[src/rtl/serial_paralelo_align_if.sv]
// Lane receiver bus: serial bit input plus parallel word and link status outputs.
interface serial_paralelo_align_if #(
  parameter int unsigned WIDTH      = 8,
  parameter int unsigned LOCK_COUNT = 4
);
  localparam int unsigned CW = $clog2(LOCK_COUNT + 1);

  logic             data_in;
  logic [WIDTH-1:0] data_out;
  logic             valid_out;
  logic             idle_out;
  logic             active;
  logic [CW-1:0]    comma_cnt;

  modport master (
    output data_in,
    input  data_out, valid_out, idle_out, active, comma_cnt
  );

  modport slave (
    input  data_in,
    output data_out, valid_out, idle_out, active, comma_cnt
  );
endinterface

[src/rtl/serial_paralelo_align.sv]
// Serial-to-parallel lane receiver with comma-based word alignment, idle
// suppression and loss-of-lock detection. One bit per clk_32f, MSB first.
module serial_paralelo_align #(
  parameter int unsigned      WIDTH      = 8,
  parameter logic [WIDTH-1:0] COMMA      = 8'hBC,
  parameter logic [WIDTH-1:0] IDLE       = 8'h7C,
  parameter int unsigned      LOCK_COUNT = 4,
  parameter int unsigned      LOSS_COUNT = 2
) (
  input logic                clk_32f,
  input logic                reset,
  serial_paralelo_align_if.slave bus
);

  localparam int unsigned BW = $clog2(WIDTH);
  localparam int unsigned CW = $clog2(LOCK_COUNT + 1);
  localparam int unsigned LW = $clog2(LOSS_COUNT + 1);

  localparam logic [BW-1:0] LAST_BIT  = BW'(WIDTH - 1);
  localparam logic [CW-1:0] LOCK_LAST = CW'(LOCK_COUNT - 1);
  localparam logic [CW-1:0] CNT_ONE   = CW'(1);
  localparam logic [LW-1:0] LOSS_LAST = LW'(LOSS_COUNT - 1);

  typedef enum logic [1:0] {
    SEARCH = 2'd0,
    ALIGN  = 2'd1,
    LOCKED = 2'd2
  } state_t;

  state_t state, state_next;

  // The oldest bit of a word is never needed again once nxt is formed,
  // so only WIDTH-1 history bits are kept.
  logic [WIDTH-2:0] sr;
  logic [WIDTH-1:0] nxt;
  logic [BW-1:0]    bitc, bitc_d;
  logic [CW-1:0]    cnt_q, cnt_d;
  logic [LW-1:0]    loss_q, loss_d;
  logic [WIDTH-1:0] data_q, data_d;
  logic             valid_q, valid_d;
  logic             idle_q, idle_d;
  logic             boundary;
  logic             is_comma;
  logic             is_idle;

  assign nxt      = {sr, bus.data_in};
  assign boundary = (bitc == LAST_BIT);
  assign is_comma = (nxt == COMMA);
  assign is_idle  = (nxt == IDLE);

  // State register; reset drops the link immediately.
  always_ff @(posedge clk_32f or posedge reset) begin
    if (reset) state <= SEARCH;
    else       state <= state_next;
  end

  // Next-state: hunt for any comma, confirm on boundaries, fall out on repeated misplaced commas.
  always_comb begin
    state_next = state;
    unique case (state)
      SEARCH: begin
        if (is_comma) begin
          if (LOCK_COUNT == 1) state_next = LOCKED;
          else                 state_next = ALIGN;
        end
      end
      ALIGN: begin
        if (boundary) begin
          if (!is_comma)               state_next = SEARCH;
          else if (cnt_q == LOCK_LAST) state_next = LOCKED;
        end
      end
      LOCKED: begin
        if (!boundary && is_comma && (loss_q == LOSS_LAST)) state_next = SEARCH;
      end
      default: state_next = SEARCH;
    endcase
  end

  // Output/datapath next values: bit phase, comma and loss counters, word capture and strobes.
  always_comb begin
    bitc_d  = boundary ? '0 : bitc + 1'b1;
    cnt_d   = cnt_q;
    loss_d  = loss_q;
    data_d  = data_q;
    valid_d = 1'b0;
    idle_d  = 1'b0;
    unique case (state)
      SEARCH: begin
        cnt_d  = '0;
        loss_d = '0;
        if (is_comma) begin
          bitc_d = '0;
          cnt_d  = CNT_ONE;
        end
      end
      ALIGN: begin
        if (boundary) begin
          if (is_comma) cnt_d = cnt_q + 1'b1;
          else          cnt_d = '0;
        end
      end
      LOCKED: begin
        if (boundary) begin
          if (is_comma) loss_d = '0;
          if (is_idle) begin
            idle_d = 1'b1;
          end else begin
            data_d  = nxt;
            valid_d = 1'b1;
          end
        end else if (is_comma) begin
          if (loss_q == LOSS_LAST) begin
            loss_d = '0;
            cnt_d  = '0;
          end else begin
            loss_d = loss_q + 1'b1;
          end
        end
      end
      default: begin
        cnt_d  = '0;
        loss_d = '0;
      end
    endcase
  end

  // Datapath registers; an asserted reset discards any partially received word.
  always_ff @(posedge clk_32f or posedge reset) begin
    if (reset) begin
      sr      <= '0;
      bitc    <= '0;
      cnt_q   <= '0;
      loss_q  <= '0;
      data_q  <= '0;
      valid_q <= 1'b0;
      idle_q  <= 1'b0;
    end else begin
      sr      <= nxt[WIDTH-2:0];
      bitc    <= bitc_d;
      cnt_q   <= cnt_d;
      loss_q  <= loss_d;
      data_q  <= data_d;
      valid_q <= valid_d;
      idle_q  <= idle_d;
    end
  end

  assign bus.data_out  = data_q;
  assign bus.valid_out = valid_q;
  assign bus.idle_out  = idle_q;
  assign bus.active    = (state == LOCKED);
  assign bus.comma_cnt = cnt_q;

endmodule

[src/flat_wrapper.sv]
// flat-port wrapper written by rule: the top's interface ports become plain ports
module serial_paralelo_align_flat 
#(
  parameter int unsigned      WIDTH      = 8,
  parameter logic [WIDTH-1:0] COMMA      = 8'hBC,
  parameter logic [WIDTH-1:0] IDLE       = 8'h7C,
  parameter int unsigned      LOCK_COUNT = 4,
  parameter int unsigned      LOSS_COUNT = 2
)
  (clk_32f, reset, bus_data_in, bus_data_out, bus_valid_out, bus_idle_out, bus_active, bus_comma_cnt);
  serial_paralelo_align_if #(.WIDTH(WIDTH), .LOCK_COUNT(LOCK_COUNT)) bus_i ();
  input logic clk_32f;
  input logic reset;
  input wire logic [$bits(bus_i.data_in)-1:0] bus_data_in;
  output wire logic [$bits(bus_i.data_out)-1:0] bus_data_out;
  output wire logic [$bits(bus_i.valid_out)-1:0] bus_valid_out;
  output wire logic [$bits(bus_i.idle_out)-1:0] bus_idle_out;
  output wire logic [$bits(bus_i.active)-1:0] bus_active;
  output wire logic [$bits(bus_i.comma_cnt)-1:0] bus_comma_cnt;
  assign bus_i.data_in = bus_data_in;
  assign bus_data_out = bus_i.data_out;
  assign bus_valid_out = bus_i.valid_out;
  assign bus_idle_out = bus_i.idle_out;
  assign bus_active = bus_i.active;
  assign bus_comma_cnt = bus_i.comma_cnt;
  serial_paralelo_align #(.WIDTH(WIDTH), .COMMA(COMMA), .IDLE(IDLE), .LOCK_COUNT(LOCK_COUNT), .LOSS_COUNT(LOSS_COUNT)) u_core (.clk_32f(clk_32f), .reset(reset), .bus(bus_i));
endmodule
[config.mk]
export PLATFORM = ihp-sg13g2
export DESIGN_NAME = serial_paralelo_align_flat
export DESIGN_NICKNAME = d
export VERILOG_FILES = /design/src/rtl/serial_paralelo_align_if.sv /design/src/rtl/serial_paralelo_align.sv /design/src/flat_wrapper.sv
export SDC_FILE = /design/constraint.sdc
export NUM_CORES = 1
export LEC_CHECK = 0
export BUFFER_PORTS_ARGS = -buffer_cell sg13g2_buf_4
export CAP_MARGIN = 20
export CORE_MARGIN = 25
export CORE_UTILIZATION = 25
export DETAILED_ROUTE_END_ITERATION = 16
export GPL_ROUTABILITY_DRIVEN = 1
export PLACE_DENSITY = 0.46
export RECOVER_POWER = 100
export SYNTH_ARGS = -nofsm -noshare
export SYNTH_HDL_FRONTEND = slang
export SYNTH_SLANG_ARGS = --single-unit
[constraint.sdc]
create_clock -name clk_32f -period 1.31 [get_ports clk_32f]
set_input_delay 0.0655 -clock clk_32f [delete_from_list [all_inputs] [get_ports clk_32f]]
set_output_delay 0.0655 -clock clk_32f [all_outputs]
set_load 0.05 [all_outputs]
# After elaboration in Yosys (flattened, before gate mapping)
# Index checks and enable logic that the tools add are counted.
totals:
  ff_bits: 27
  in_bits: 3
  output_inout_bits: 14
  wordCells: 62
op_classes:
  add_sub_neg: 3
  n_eq_ne: 14
  mux: 27
  bitwise_logic: 2
  reduce_logical: 8
op_table:
  columns: ["cell", "n"]
  rows:
  - ["2-to-1 mux 3 bit", 8]
  - ["2-to-1 mux 2 bit", 9]
  - ["!= test 2 x 1 -> 1 bit, second input constant", 5]
  - ["one-hot mux 3 bit (3 select lines)", 1]
  - ["== test 8 x 7 -> 1 bit, second input constant", 1]
  - ["== test 8 bit, second input constant", 1]
  - ["AND reduction 4 bit", 2]
  - ["2-to-1 mux 1 bit", 7]
  - ["adder 3 x 1 -> 3 bit, second input constant", 2]
  - ["one-hot mux 2 bit (3 select lines)", 1]
  - ["== test 2 x 1 -> 1 bit, second input constant", 2]
  - ["one-hot mux 2 bit (2 select lines)", 1]
  - ["== test 3 x 2 -> 1 bit, second input constant", 1]
  - ["== test 3 bit, second input constant", 1]
  - ["!= test 3 bit, second input constant", 1]
  - ["AND reduction 3 bit", 1]
  - ["adder 2 x 1 -> 2 bit, second input constant", 1]
  - ["== test 2 bit, second input constant", 1]
  - ["logical AND 1 bit", 2]
  - ["zero test 2 bit", 1]
  - ["!= test 2 bit, second input constant", 1]
  - ["NOT 1 bit", 2]
  - ["AND reduction 2 bit", 1]
  - ["zero test 1 bit", 1]

# Logic depth before layout (Yosys ltp)
# Gate-level depths: netlist of run 1.
logic_depth:
  ltp_word: 6
  ltp_mapped: 6
  depth_no_buf: 6

# Worst setup path after synthesis of run 1
# OpenSTA, ideal clock, no wires.
synth_path:
  path_type: "register -> register"
  from: "register u_core.state[0]"
  to: "register u_core.cnt_q[0] (netlist: u_core.bus.comma_cnt[0])"
  setup_ns: 0.124
  t_arrival_ns: 0.919
  required_ns: 1.186
  slack_ns: 0.267
  stages_incl_launch_ff: 6
  n_path_buf: 0
  period_less_slack_ns: 1.043
  path_cell_list: "dfrbpq_1 > nand2b_1 > inv_1 > a21oi_1 > a21oi_2 > mux2_1"
synth_between:
  elab_chain_cells: 3
  word_cells_on_any_way: 9
  cone_classes: "eq/ne: 6; mux: 1; reduce/logical: 2"
synth_rtl:
  columns: ["item", "line", "rtl"]
  rows:
  - ["start, declared", "serial_paralelo_align.sv:30", "state_t state, state_next;"]
  - ["start signal, assigned", "serial_paralelo_align.sv:54", "else state <= state_next;"]
  - ["== test 2 bit *", null, null]
  - ["named net bus_active", "flat_wrapper.sv:18", "output wire logic [$bits(bus_i.active)-1:0] bus_active;"]
  - ["!= test 2 bit (no source line) / != test 2 x 1 -> 1 bit (equally long branches)", null, null]
  - ["AND reduction 4 bit (no source line)", null, null]
  - ["end signal, assigned", "serial_paralelo_align.sv:141", "cnt_q <= cnt_d;"]
  - ["end, declared", "serial_paralelo_align.sv:37", "logic [CW-1:0] cnt_q, cnt_d;"]
# Mark *: on every way through the listed nets, which the timed path passes. The rest lies on a longest branch.
# A chain may end at the register's enable or synchronous reset.

# Final worst setup path of run 1
layout_path:
  from: "input bus_data_in"
  to: "register u_core.loss_q[1]"
layout_between:
  elab_chain_cells: 3
layout_rtl:
  columns: ["item", "line", "rtl"]
  rows:
  - ["start, declared", "flat_wrapper.sv:14", "input wire logic [$bits(bus_i.data_in)-1:0] bus_data_in;"]
  - ["== test 8 bit", "serial_paralelo_align.sv:48", "assign is_comma = (nxt == COMMA);"]
  - ["!= test 2 x 1 -> 1 bit (no source line)", null, null]
  - ["AND reduction 2 bit (no source line)", null, null]
  - ["end signal, assigned", "serial_paralelo_align.sv:142", "loss_q <= loss_d;"]
  - ["end, declared", "serial_paralelo_align.sv:38", "logic [LW-1:0] loss_q, loss_d;"]
# Every way passes these cells.

==> results of run 1 <==
-- layout by cell type, fill, tap and decap left out --
master and instances:
mux2_1 8, buf_1 23, nor3_1 3, nor2_1 8
nand2_1 7, inv_1 6, nand4_1 1, dfrbpq_1 27
nand3_1 3, nand2b_1 5, or2_2 1, o21ai_1 5
dlygate4sd3_1 1, nor4_2 1, a22oi_1 2, nor2b_1 1
xor2_1 1, a21oi_1 6, xnor2_1 1, buf_4 6
and3_1 3, nor4_1 1, or4_2 1, a21oi_2 1
dlygate4sd2_1 1, mux2_2 1
-- worst max-delay path, delay by kind of cell --
kind | cells | cell delay, ns
buf+inv | 5 | 0.78
simple gates | 2 | 0.28
compound gates | 2 | 0.16
-- what timing repair did --
action	in CTS	in global routing
endpoints found under the setup margin	0	5
hold endpoints to repair	1	0
setup buffers	0	2
hold buffers	1	0
resized for setup	0	0
-- through the flow --
stage / instance area [um^2] / power (mW) / worst slack (ns) / std cells
after floorplan: 2023 / 1.727 / 0.2674 / 94
after global placement: 2290 / 1.926 / 0.2127 / 115
after detailed placement: 2290 / 1.928 / 0.1929 / 115
after CTS: 2384 / 2.243 / 0.05097 / 122
after global routing: 2297 / 2.221 / 0.04356 / 124
final: 2297 / 2.131 / 0.1067 / 124
-- flip-flops by register name, summed over array words and instances (netlist names) --
name                  flops
u_core.bus.valid_out      1
u_core.bus.idle_out       1
u_core.bitc               3
u_core.loss_q             2
u_core.bus.comma_cnt      3
u_core.bus.data_out       8
u_core.sr                 7
u_core.state              2
-- path summary, 6_finish.rpt --
path | cells past startpoint | to | slack (ns)
min in group asynchronous | 2 | u_core.sr[5] | 0.30
worst max-delay path | 9 | u_core.loss_q[1] | 0.11
max in group asynchronous | 3 | u_core.bus.comma_cnt[1] | 0.72
worst min-delay path | 0 | u_core.sr[1] | 0.22
worst max register to register | 7 | u_core.loss_q[1] | 0.22
worst min register to register | 0 | u_core.sr[1] | 0.22
-- cell type report --
type                    instances  area share
flip-flops and latches         27      0.5758
multi-input cells              60      0.2859
repair buffers                 26     0.09242
clock buffers                   5     0.03160
inverters                       5     0.01185
clock inverters                 1    0.002370
-- layer usage --
layer / global-route usage / vias up
Metal5: 0 / -
Metal2: 0.05934 / 348
Metal3: 0.03651 / 6
Metal4: 0 / 0
Metal1: - / 413
-- cell families after synthesis --
| logic type | count (synthesis) |
|---|---|
| AND/OR/NAND/NOR | 35 |
| multiplexers | 9 |
| flip-flops | 27 |
| XOR/XNOR | 2 |
| buffers and inverters | 7 |
| AO/OA/AOI/OAI | 14 |
-- report_power, final --
part	internal [mW]	total [mW]	switching, mW
clock network	0.143	0.312	0.169
registers	1.33	1.39	0.0612
logic	0.134	0.429	0.295
total	1.61	2.13	0.525
==> qor.csv, run 1 <==
metric;value;unit
count leader, synth;dfrbpq_1;
critical-path cell list;dlygate4sd3_1, buf_4, or2_2, nor4_2, buf_1, buf_1, a21oi_1, o21ai_1, inv_1;
First-pass DRT Iterations;4;
Worst-Skew Late Latency;0.20;ns
top cells by count, synth;27 x dfrbpq_1, 8 x mux2_1, 8 x nor2_1;
Post-route DRC;0;
CTS max path bufs;2;
wire length on Metal4;10;um
critical path startpoint category;input port;
Vias/cell;6.185;
clk_skew;0.005397;ns
compound-gate portion of the synthesized area;0.06723;
worst slew pin tran;0.2320;ns
vias in the first global route;795;
CORE AREA;7762;um^2
Cells after Synth;94;
routability congestion estimate;0.4631;
Synth area leaders;dfrbpq_1 65%, mux2_1 7.2%, nor2_1 2.9%, a21oi_1 2.7%, nand2_1 2.5%;
area leader, netlist;dfrbpq_1;
tap cells;0;
Total Wirelength;3.164;mm
CTS root buf;buf_4;
outcome;finished, final reports clean;
post-synthesis sequential area ratio;0.6538;
Ports;17;
Critical Path Start;bus_data_in;
largest family of logic cells by synthesized area;simple AND/OR/NAND/NOR gates;
dpl hpwl;2.427;mm
Final setup viols;0;
Slew Limit Headroom;0.9075;
peak supply drop;0.01062;V
max cap viols;0;
Metal2 WL;1.724;mm
first-pass GRT wire length;4.917;mm
worst path required time;1.39;ns
die area;19590;um^2
Setup CP Type;input port to flip-flop;
mux contribution to synthesized area;0.08162;
vias;767;
largest net degree at the start of global routing;9;
count of different cell masters after synthesis;24;
simple-gate share of the synthesized area;0.1614;
WL Metal3;1.429;mm
period utilization;0.9186;
top routing layer in use;Metal4;
Crit path top cell by count;buf_1;
setup tns final;0;ns
gr usage total;0.02331;
xor/xnor share of the synthesized area;0.01435;
DR iter-0 viols;72;
Fillers;517;
worst-path maximum fanout;7;
crit end category;flip-flop;
Ys Warns;1;
die height;140.0;um
Hold Fails Final Rpt;0;
RSZ-0062 raised after global routing;false;
nets@finish;128;
Achievable Freq;831.0;MHz
Worst-path clk slew;0.05;ns
n_diodes;0;
Hold Startpoint;u_core.sr[0];
post-synth top area share;0.6538;
LEAKAGE;350.9;nW
Main synth FF type;dfrbpq_1;
PD cells;927.7;nW/um^2
Crit path largest cell delay;0.36;ns
max-fanout violation count;0;
initial cell density of the core;0.2606;
share of layout cells above drive strength 1;0.08871;
Detail Route Antenna Nets;0;
port bufs;16;
row count;23;
H-tree depth;2;
RR Startpoint;u_core.sr[5];
Avg WL per Cell;25.52;um
area of the multi-input gates;656.8;um^2
Period minus WS final;1.203;ns
TritonCTS clock tree;built;
Die W;140.0;um
slowest library cell on the worst path;dlygate4sd3_1;
Worst Hold Class;flip-flop to flip-flop;
initial antenna violation count;0;
worst path arrival time;1.29;ns
total gr overflow;0;
Post-Syn Nets;97;
Num CTS Buffers;5;
worst hold slack;0.2184;ns
area grow syn2layout;13.54;%
Core Util, Final;0.2959;
post-synthesis register bit count;27;
CTS sink cnt;27;
synthesized area per cell;21.52;um^2
register area;1323;um^2
Synth Cell Area;2023;um^2
Max Slew Vio Count;0;
Note: power is estimated with default switching activity, not from simulation.
==> inputs of run 2 (changes only) <==
Settings changed: ABC_AREA set to 1.
==> run 2 against run 1 <==
  * Sequential power fell by 13%
  * Hold slack improved by 0.0086 ns
  * Combinational power fell by 59%
  * Register-to-register slack barely moved
  * Flip-flop and latch count did not move
  * Utilization fell by 0.21 points
  * Clock power barely moved
  * Cell area rose by 2.0%
  * Clock skew rose by 0.0013 ns
==> qor.csv, run 2 <==
metric;value;unit;change
Max Slew Vio Count;0;;unchanged
Placed Area;2361;um^2;was 2290 um^2
setup tns final;0;ns;unchanged
RSZ-0062 raised after global routing;false;;unchanged
top cells by count, synth;27 x dfrbpq_1, 17 x nand2_1, 11 x inv_1, 11 x nand2_2;;was 27 x dfrbpq_1, 8 x mux2_1, 8 x nor2_1
simple-gate share of the synthesized area;0.2094;;was 0.1614
CORE AREA;7971;um^2;was 7762 um^2
count of different cell masters after synthesis;20;;was 24
worst slew pin tran;0.2361;ns;was 0.2320 ns
Slew Limit Headroom;0.9058;;was 0.9075
post-synthesis sequential area ratio;0.6231;;was 0.6538
worst path arrival time;1.25;ns;was 1.29 ns
CTS max path bufs;2;;unchanged
GRT Metal2 Usage;0.04672;;was 0.05934
Main synth FF type;dfrbpq_1;;unchanged
Period minus WS final;1.167;ns;was 1.203 ns
critical path startpoint category;input port;;unchanged
clk_skew;0.006725;ns;was 0.005397 ns
GR Util Metal4;0;;unchanged
total gr overflow;0;;unchanged
post-synth top area share;0.6231;;was 0.6538
DP Worst Slack;0.2861;ns;was 0.1929 ns
max-fanout violation count;0;;unchanged
H-tree depth;2;;unchanged
DR iter-0 viols;25;;was 72
dpl hpwl;2.483;mm;was 2.427 mm
most frequent cells in the layout;27 x dfrbpq_1, 20 x nand2_1, 18 x buf_1, 12 x inv_1;;was 27 x dfrbpq_1, 23 x buf_1, 8 x nor2_1, 8 x mux2_1, 7 x nand2_1
period utilization;0.8911;;was 0.9186
CTS sink cnt;27;;unchanged
share of layout cells above drive strength 1;0.1786;;was 0.08871
die height;142.2;um;was 140.0 um
xor/xnor share of the synthesized area;0.006838;;was 0.01435
post-synthesis register bit count;27;;unchanged
n_diodes;0;;unchanged
nets@finish;144;;was 128
Fillers;543;;was 517
non-filler cells, final;140;;was 124
critical-path cell list;dlygate4sd3_1, buf_4, inv_2, nand2_2, nor2_2, nand2_1, nand2_1, buf_1, mux2_1;;was dlygate4sd3_1, buf_4, or2_2, nor4_2, buf_1, buf_1, a21oi_1, o21ai_1, inv_1
Avg WL per Cell;22.33;um;was 25.52 um
worst-path maximum fanout;7;;unchanged
area leader, netlist;dfrbpq_1;;unchanged
slowest library cell on the worst path;dlygate4sd3_1;;unchanged
TritonCTS clock tree;built;;unchanged
area grow syn2layout;10.34;%;was 13.54%
GRT Max-Usage Layer;Metal2;;unchanged
worst hold slack;0.2269;ns;was 0.2184 ns
Synth Cell Area;2123;um^2;was 2023 um^2
Ports;17;;unchanged
Cells after Synth;114;;was 94
CTS root buf;buf_4;;unchanged
vias;769;;was 767
Synth area leaders;dfrbpq_1 62%, nand2_1 5.8%, nand2_2 5.6%, o21ai_1 3.4%, inv_1 2.8%;;was dfrbpq_1 65%, mux2_1 7.2%, nor2_1 2.9%, a21oi_1 2.7%, nand2_1 2.5%
initial antenna violation count;0;;unchanged
Ys Warns;1;;unchanged
Die W;142.2;um;was 140.0 um
largest net degree at the start of global routing;9;;unchanged
peak supply drop;0.005505;V;was 0.01062 V
setup bufs post-CTS;0;;unchanged
WL Metal3;1.653;mm;was 1.429 mm
wire length on Metal4;22;um;was 10 um
Detail Route Antenna Nets;0;;unchanged
Reg2Reg Depth;7;;unchanged
Setup CP Type;input port to flip-flop;;unchanged
Crit path largest cell delay;0.36;ns;about the same
Hold Fails Final Rpt;0;;unchanged
die area;20210;um^2;was 19590 um^2
first-pass GRT wire length;4.795;mm;was 4.917 mm
Crit path top cell by count;nand2_1;;was buf_1
worst path required time;1.39;ns;about the same
Achievable Freq;856.7;MHz;was 831.0 MHz
largest family of logic cells by synthesized area;simple AND/OR/NAND/NOR gates;;unchanged
First-pass DRT Iterations;4;;unchanged
Worst Slack Setup Final;0.1427;ns;was 0.1067 ns
Post-Syn Nets;117;;was 97
commonest non-fill, non-tap cell in the layout;dfrbpq_1;;unchanged
Hold Path Depth;0;;unchanged
LEAKAGE;357.9;nW;was 350.9 nW
number of flip-flops in the largest register;8;;unchanged
Worst-Skew Late Latency;0.20;ns;about the same
max cap viols;0;;unchanged
Worst-path clk slew;0.05;ns;about the same
Final setup viols;0;;unchanged
fin area;2342;um^2;was 2297 um^2
vias in the first global route;790;;was 795
crit end category;flip-flop;;unchanged
count leader, synth;dfrbpq_1;;unchanged
Metal2 WL;1.450;mm;was 1.724 mm
PD cells;725.4;nW/um^2;was 927.7 nW/um^2
tap cells;0;;unchanged
row count;23;;unchanged
compound-gate portion of the synthesized area;0.05128;;was 0.06723
Worst Hold Class;flip-flop to flip-flop;;unchanged
DP Cell Count;133;;was 115
Num CTS Buffers;5;;unchanged
Total Wirelength;3.126;mm;was 3.164 mm
port bufs;16;;unchanged
initial cell density of the core;0.2663;;was 0.2606
Post-route DRC;0;;unchanged
Core Util, Final;0.2939;;was 0.2959
gr usage total;0.02258;;was 0.02331
GRT Metal3 Usage;0.04362;;was 0.03651
Vias/cell;5.493;;was 6.185
Final Power;1.699;mW;was 2.131 mW
outcome;finished, final reports clean;;unchanged
mux contribution to synthesized area;0.04444;;was 0.08162
synthesized area per cell;18.62;um^2;was 21.52 um^2
routability congestion estimate;0.4898;;was 0.4631
run 2: what timing repair did:
item | in CTS | in global routing
hold buffers | 1 | 0
gates resized for setup | 0 | 0
hold endpoints to repair | 1 | 0
run 2: cell type report:
type	count	area (um^2)	area share
inverters	17	114.3	0.04880
flip-flops and latches	27	1323	0.5647
clock buffers	5	72.58	0.03098
clock inverters	1	5.443	0.002324
repair buffers	21	176.0	0.07514
multi-input cells	69	651.4	0.2781
run 2: where the power goes:
group | internal (mW) | switching, mW | total (mW)
Combinational | 0.0749 | 0.101 | 0.176
Sequential | 1.18 | 0.0278 | 1.21
Clock | 0.144 | 0.171 | 0.315
run 2: worst paths after layout:
kind,endpoint,start,slack (ns)
max,u_core.bus.data_out[5],bus_data_in,0.14
min,u_core.sr[3],u_core.sr[2],0.23
max reg2reg,u_core.bus.data_out[5],u_core.bitc[0],0.21
min reg2reg,u_core.sr[3],u_core.sr[2],0.23
max in group asynchronous,u_core.bitc[1],reset,0.67
min in group asynchronous,u_core.bus.comma_cnt[0],reset,0.33
run 2: cells by family after synthesis:
group | Yosys count
AO/OA/AOI/OAI | 12
XOR/XNOR | 1
buffers and inverters | 18
flip-flops | 27
multiplexers | 5
AND/OR/NAND/NOR | 51
run 2: critical path, delay by kind of cell:
kind / cells / cell delay (ns)
and+or+nand+nor: 4 / 0.34
buffers and inverters: 4 / 0.65
muxes: 1 / 0.18
run 2: layer usage:
layer,vias to the layer above,share of wire
Metal2,334,0.46
Metal5,-,0
Metal3,4,0.53
Metal1,431,-
Metal4,0,0.0070
==> inputs of run 3 (changes only) <==
Settings changed: GPL_TIMING_DRIVEN set to 0.
Clock period 1.31 ns to 1.3 ns, I/O delays scaled along.
==> run 3 against run 2 <==
  * Final cell count grew 1.4%
  * Setup slack worse by 0.014 ns
  * Critical path type unchanged
  * Largest cell class unchanged
  * Clock power barely moved
  * Largest power group unchanged
  * Register-to-register slack hardly changed
  * Count of clock-buffer cells in the layout unchanged
  * Utilization grew 0.25 points
==> qor.csv, run 3 (same netlist as run 2, synthesis figures left out) <==
metric;value;unit;change
routability congestion estimate;0.4855;;was 0.4898
CORE AREA;7971;um^2;unchanged
Achievable Freq;853.6;MHz;
nets@finish;146;;was 144
area grow syn2layout;11.28;%;was 10.34%
Worst-Skew Late Latency;0.19;ns;was 0.20 ns
Slew Limit Headroom;0.9072;;was 0.9058
initial antenna violation count;0;;unchanged
Hold Startpoint;u_core.sr[1];;was u_core.sr[2]
RSZ-0062 raised after global routing;false;;unchanged
crit end category;flip-flop;;unchanged
most frequent cells in the layout;27 x dfrbpq_1, 19 x nand2_1, 19 x buf_1, 12 x inv_1, 9 x nand2_2;;was 27 x dfrbpq_1, 20 x nand2_1, 18 x buf_1, 12 x inv_1
port bufs;16;;unchanged
Core Util, Final;0.2964;;was 0.2939
CTS root buf;buf_4;;unchanged
period utilization;0.9012;;
n_diodes;0;;unchanged
number of flip-flops in the largest register;8;;unchanged
fin area;2362;um^2;was 2342 um^2
Vias/cell;5.437;;was 5.493
H-tree depth;2;;unchanged
worst path required time;1.38;ns;was 1.39 ns
commonest non-fill, non-tap cell in the layout;dfrbpq_1;;unchanged
Final setup viols;0;;unchanged
PD cells;725.3;nW/um^2;was 725.4 nW/um^2
peak supply drop;0.004031;V;was 0.005505 V
max cap viols;0;;unchanged
max-fanout violation count;0;;unchanged
Detail Route Antenna Nets;0;;unchanged
Hold Path Depth;0;;unchanged
worst hold slack;0.2235;ns;was 0.2269 ns
outcome;finished, final reports clean;;unchanged
row count;23;;unchanged
die height;142.2;um;unchanged
R2R Setup Slk;0.22;ns;was 0.21 ns
initial cell density of the core;0.2663;;unchanged
gr usage total;0.02339;;was 0.02258
Internal Power;1.410;mW;was 1.399 mW
largest net degree at the start of global routing;9;;unchanged
Period minus WS final;1.172;ns;
Total Wirelength;3.170;mm;was 3.126 mm
Num CTS Buffers;5;;unchanged
first-pass GRT wire length;5.119;mm;was 4.795 mm
Max Slew Vio Count;0;;unchanged
Hold Fails Final Rpt;0;;unchanged
TritonCTS clock tree;built;;unchanged
die area;20210;um^2;unchanged
worst path arrival time;1.25;ns;about the same
DP Cell Count;135;;was 133
Worst-path clk slew;0.05;ns;about the same
critical path startpoint category;input port;;unchanged
First-pass DRT Iterations;3;;was 4
Worst Hold Class;flip-flop to flip-flop;;unchanged
tap cells;0;;unchanged
DR iter-0 viols;51;;was 25
CTS max path bufs;2;;unchanged
RR Startpoint;u_core.bitc[0];;unchanged
clock share of power;0.186;;was 0.185
Critical Path Start;bus_data_in;;unchanged
Hold Crit Endpoint;u_core.sr[2];;was u_core.sr[3]
Die W;142.2;um;unchanged
Ports;17;;unchanged
non-filler cells, final;142;;was 140
clk_skew;0.005211;ns;was 0.006725 ns
Setup CP Type;input port to flip-flop;;unchanged
setup tns final;0;ns;unchanged
Reg2Reg Depth;8;;was 7
Flop pwr share;0.710;;was 0.711
vias in the first global route;846;;was 790
dpl hpwl;2.549;mm;was 2.483 mm
Placed Area;2391;um^2;was 2361 um^2
switching share of power;0.1767;;was 0.1765
Sw Pwr;0.3028;mW;was 0.2999 mW
CTS sink cnt;27;;unchanged
Post-route DRC;0;;unchanged
Fillers;549;;was 543
worst slew pin tran;0.2326;ns;was 0.2361 ns
worst-path maximum fanout;8;;was 7
share of layout cells above drive strength 1;0.1901;;was 0.1786
LEAKAGE;355.8;nW;was 357.9 nW
Final Power;1.713;mW;was 1.699 mW
DP Worst Slack;0.1716;ns;was 0.2861 ns
combinational fraction of design power;0.104;;was 0.103
Worst Slack Setup Final;0.1285;ns;was 0.1427 ns
Avg WL per Cell;22.32;um;was 22.33 um
total gr overflow;0;;unchanged
r2r endpoint;u_core.bus.data_out[4];;was u_core.bus.data_out[5]
vias;772;;was 769
[run 3: changes by cell type in the layout (fill, tap and decap cells not counted)]
cell,delta
buf_1,+1
buf_2,+1
nand2_1,-1
nand2_2,+1
[run 3: metal layers]
metal,routed length [um],track usage
Metal3,1635,0.04433
Metal2,1512,0.04951
Metal5,0,0
Metal4,22,0
[run 3: worst max path at each step]
stage,end,cells after the start
after floorplan,u_core.state[0],7
after global placement,u_core.bus.valid_out,2
after detailed placement,u_core.bus.data_out[4],8
after CTS,u_core.bus.data_out[4],10
after global routing,u_core.bus.comma_cnt[2],11
final,u_core.bus.data_out[4],10
[run 3: cell type report]
cell class | count | area [um^2] | share of cell area
inverter | 17 | 114.3 | 0.04839
clock buffer | 5 | 72.58 | 0.03072
timing repair buffer | 22 | 185.1 | 0.07834
sequential | 27 | 1323 | 0.5599
multi-input combinational | 69 | 655.0 | 0.2773
clock inverter | 1 | 5.443 | 0.002304
buffer | 1 | 7.258 | 0.003072
[run 3: power by group through the flow]
stage	combinational [mW]	sequential [mW]	clock, mW
after global placement	0.175	1.23	0
after detailed placement	0.182	1.23	0
final	0.179	1.22	0.318
after CTS	0.187	1.22	0.325
after global routing	0.204	1.22	0.351
after floorplan	0.149	1.23	0
[run 3: critical path: stages]
cell and delay (ns):
dlygate4sd3_1 0.36, buf_4 0.08, inv_2 0.04, nand2_2 0.05
nor2_2 0.08, nand2_1 0.09, nand2_2 0.07, buf_1 0.10
buf_2 0.14, mux2_1 0.18
[run 3: timing repair]
item                                    4_1_cts  5_1_grt
hold buffers                                  1        0
setup buffers                                 0        0
endpoints found under the setup margin        0        3
hold endpoints to repair                      1        0
resized for setup                             0        1
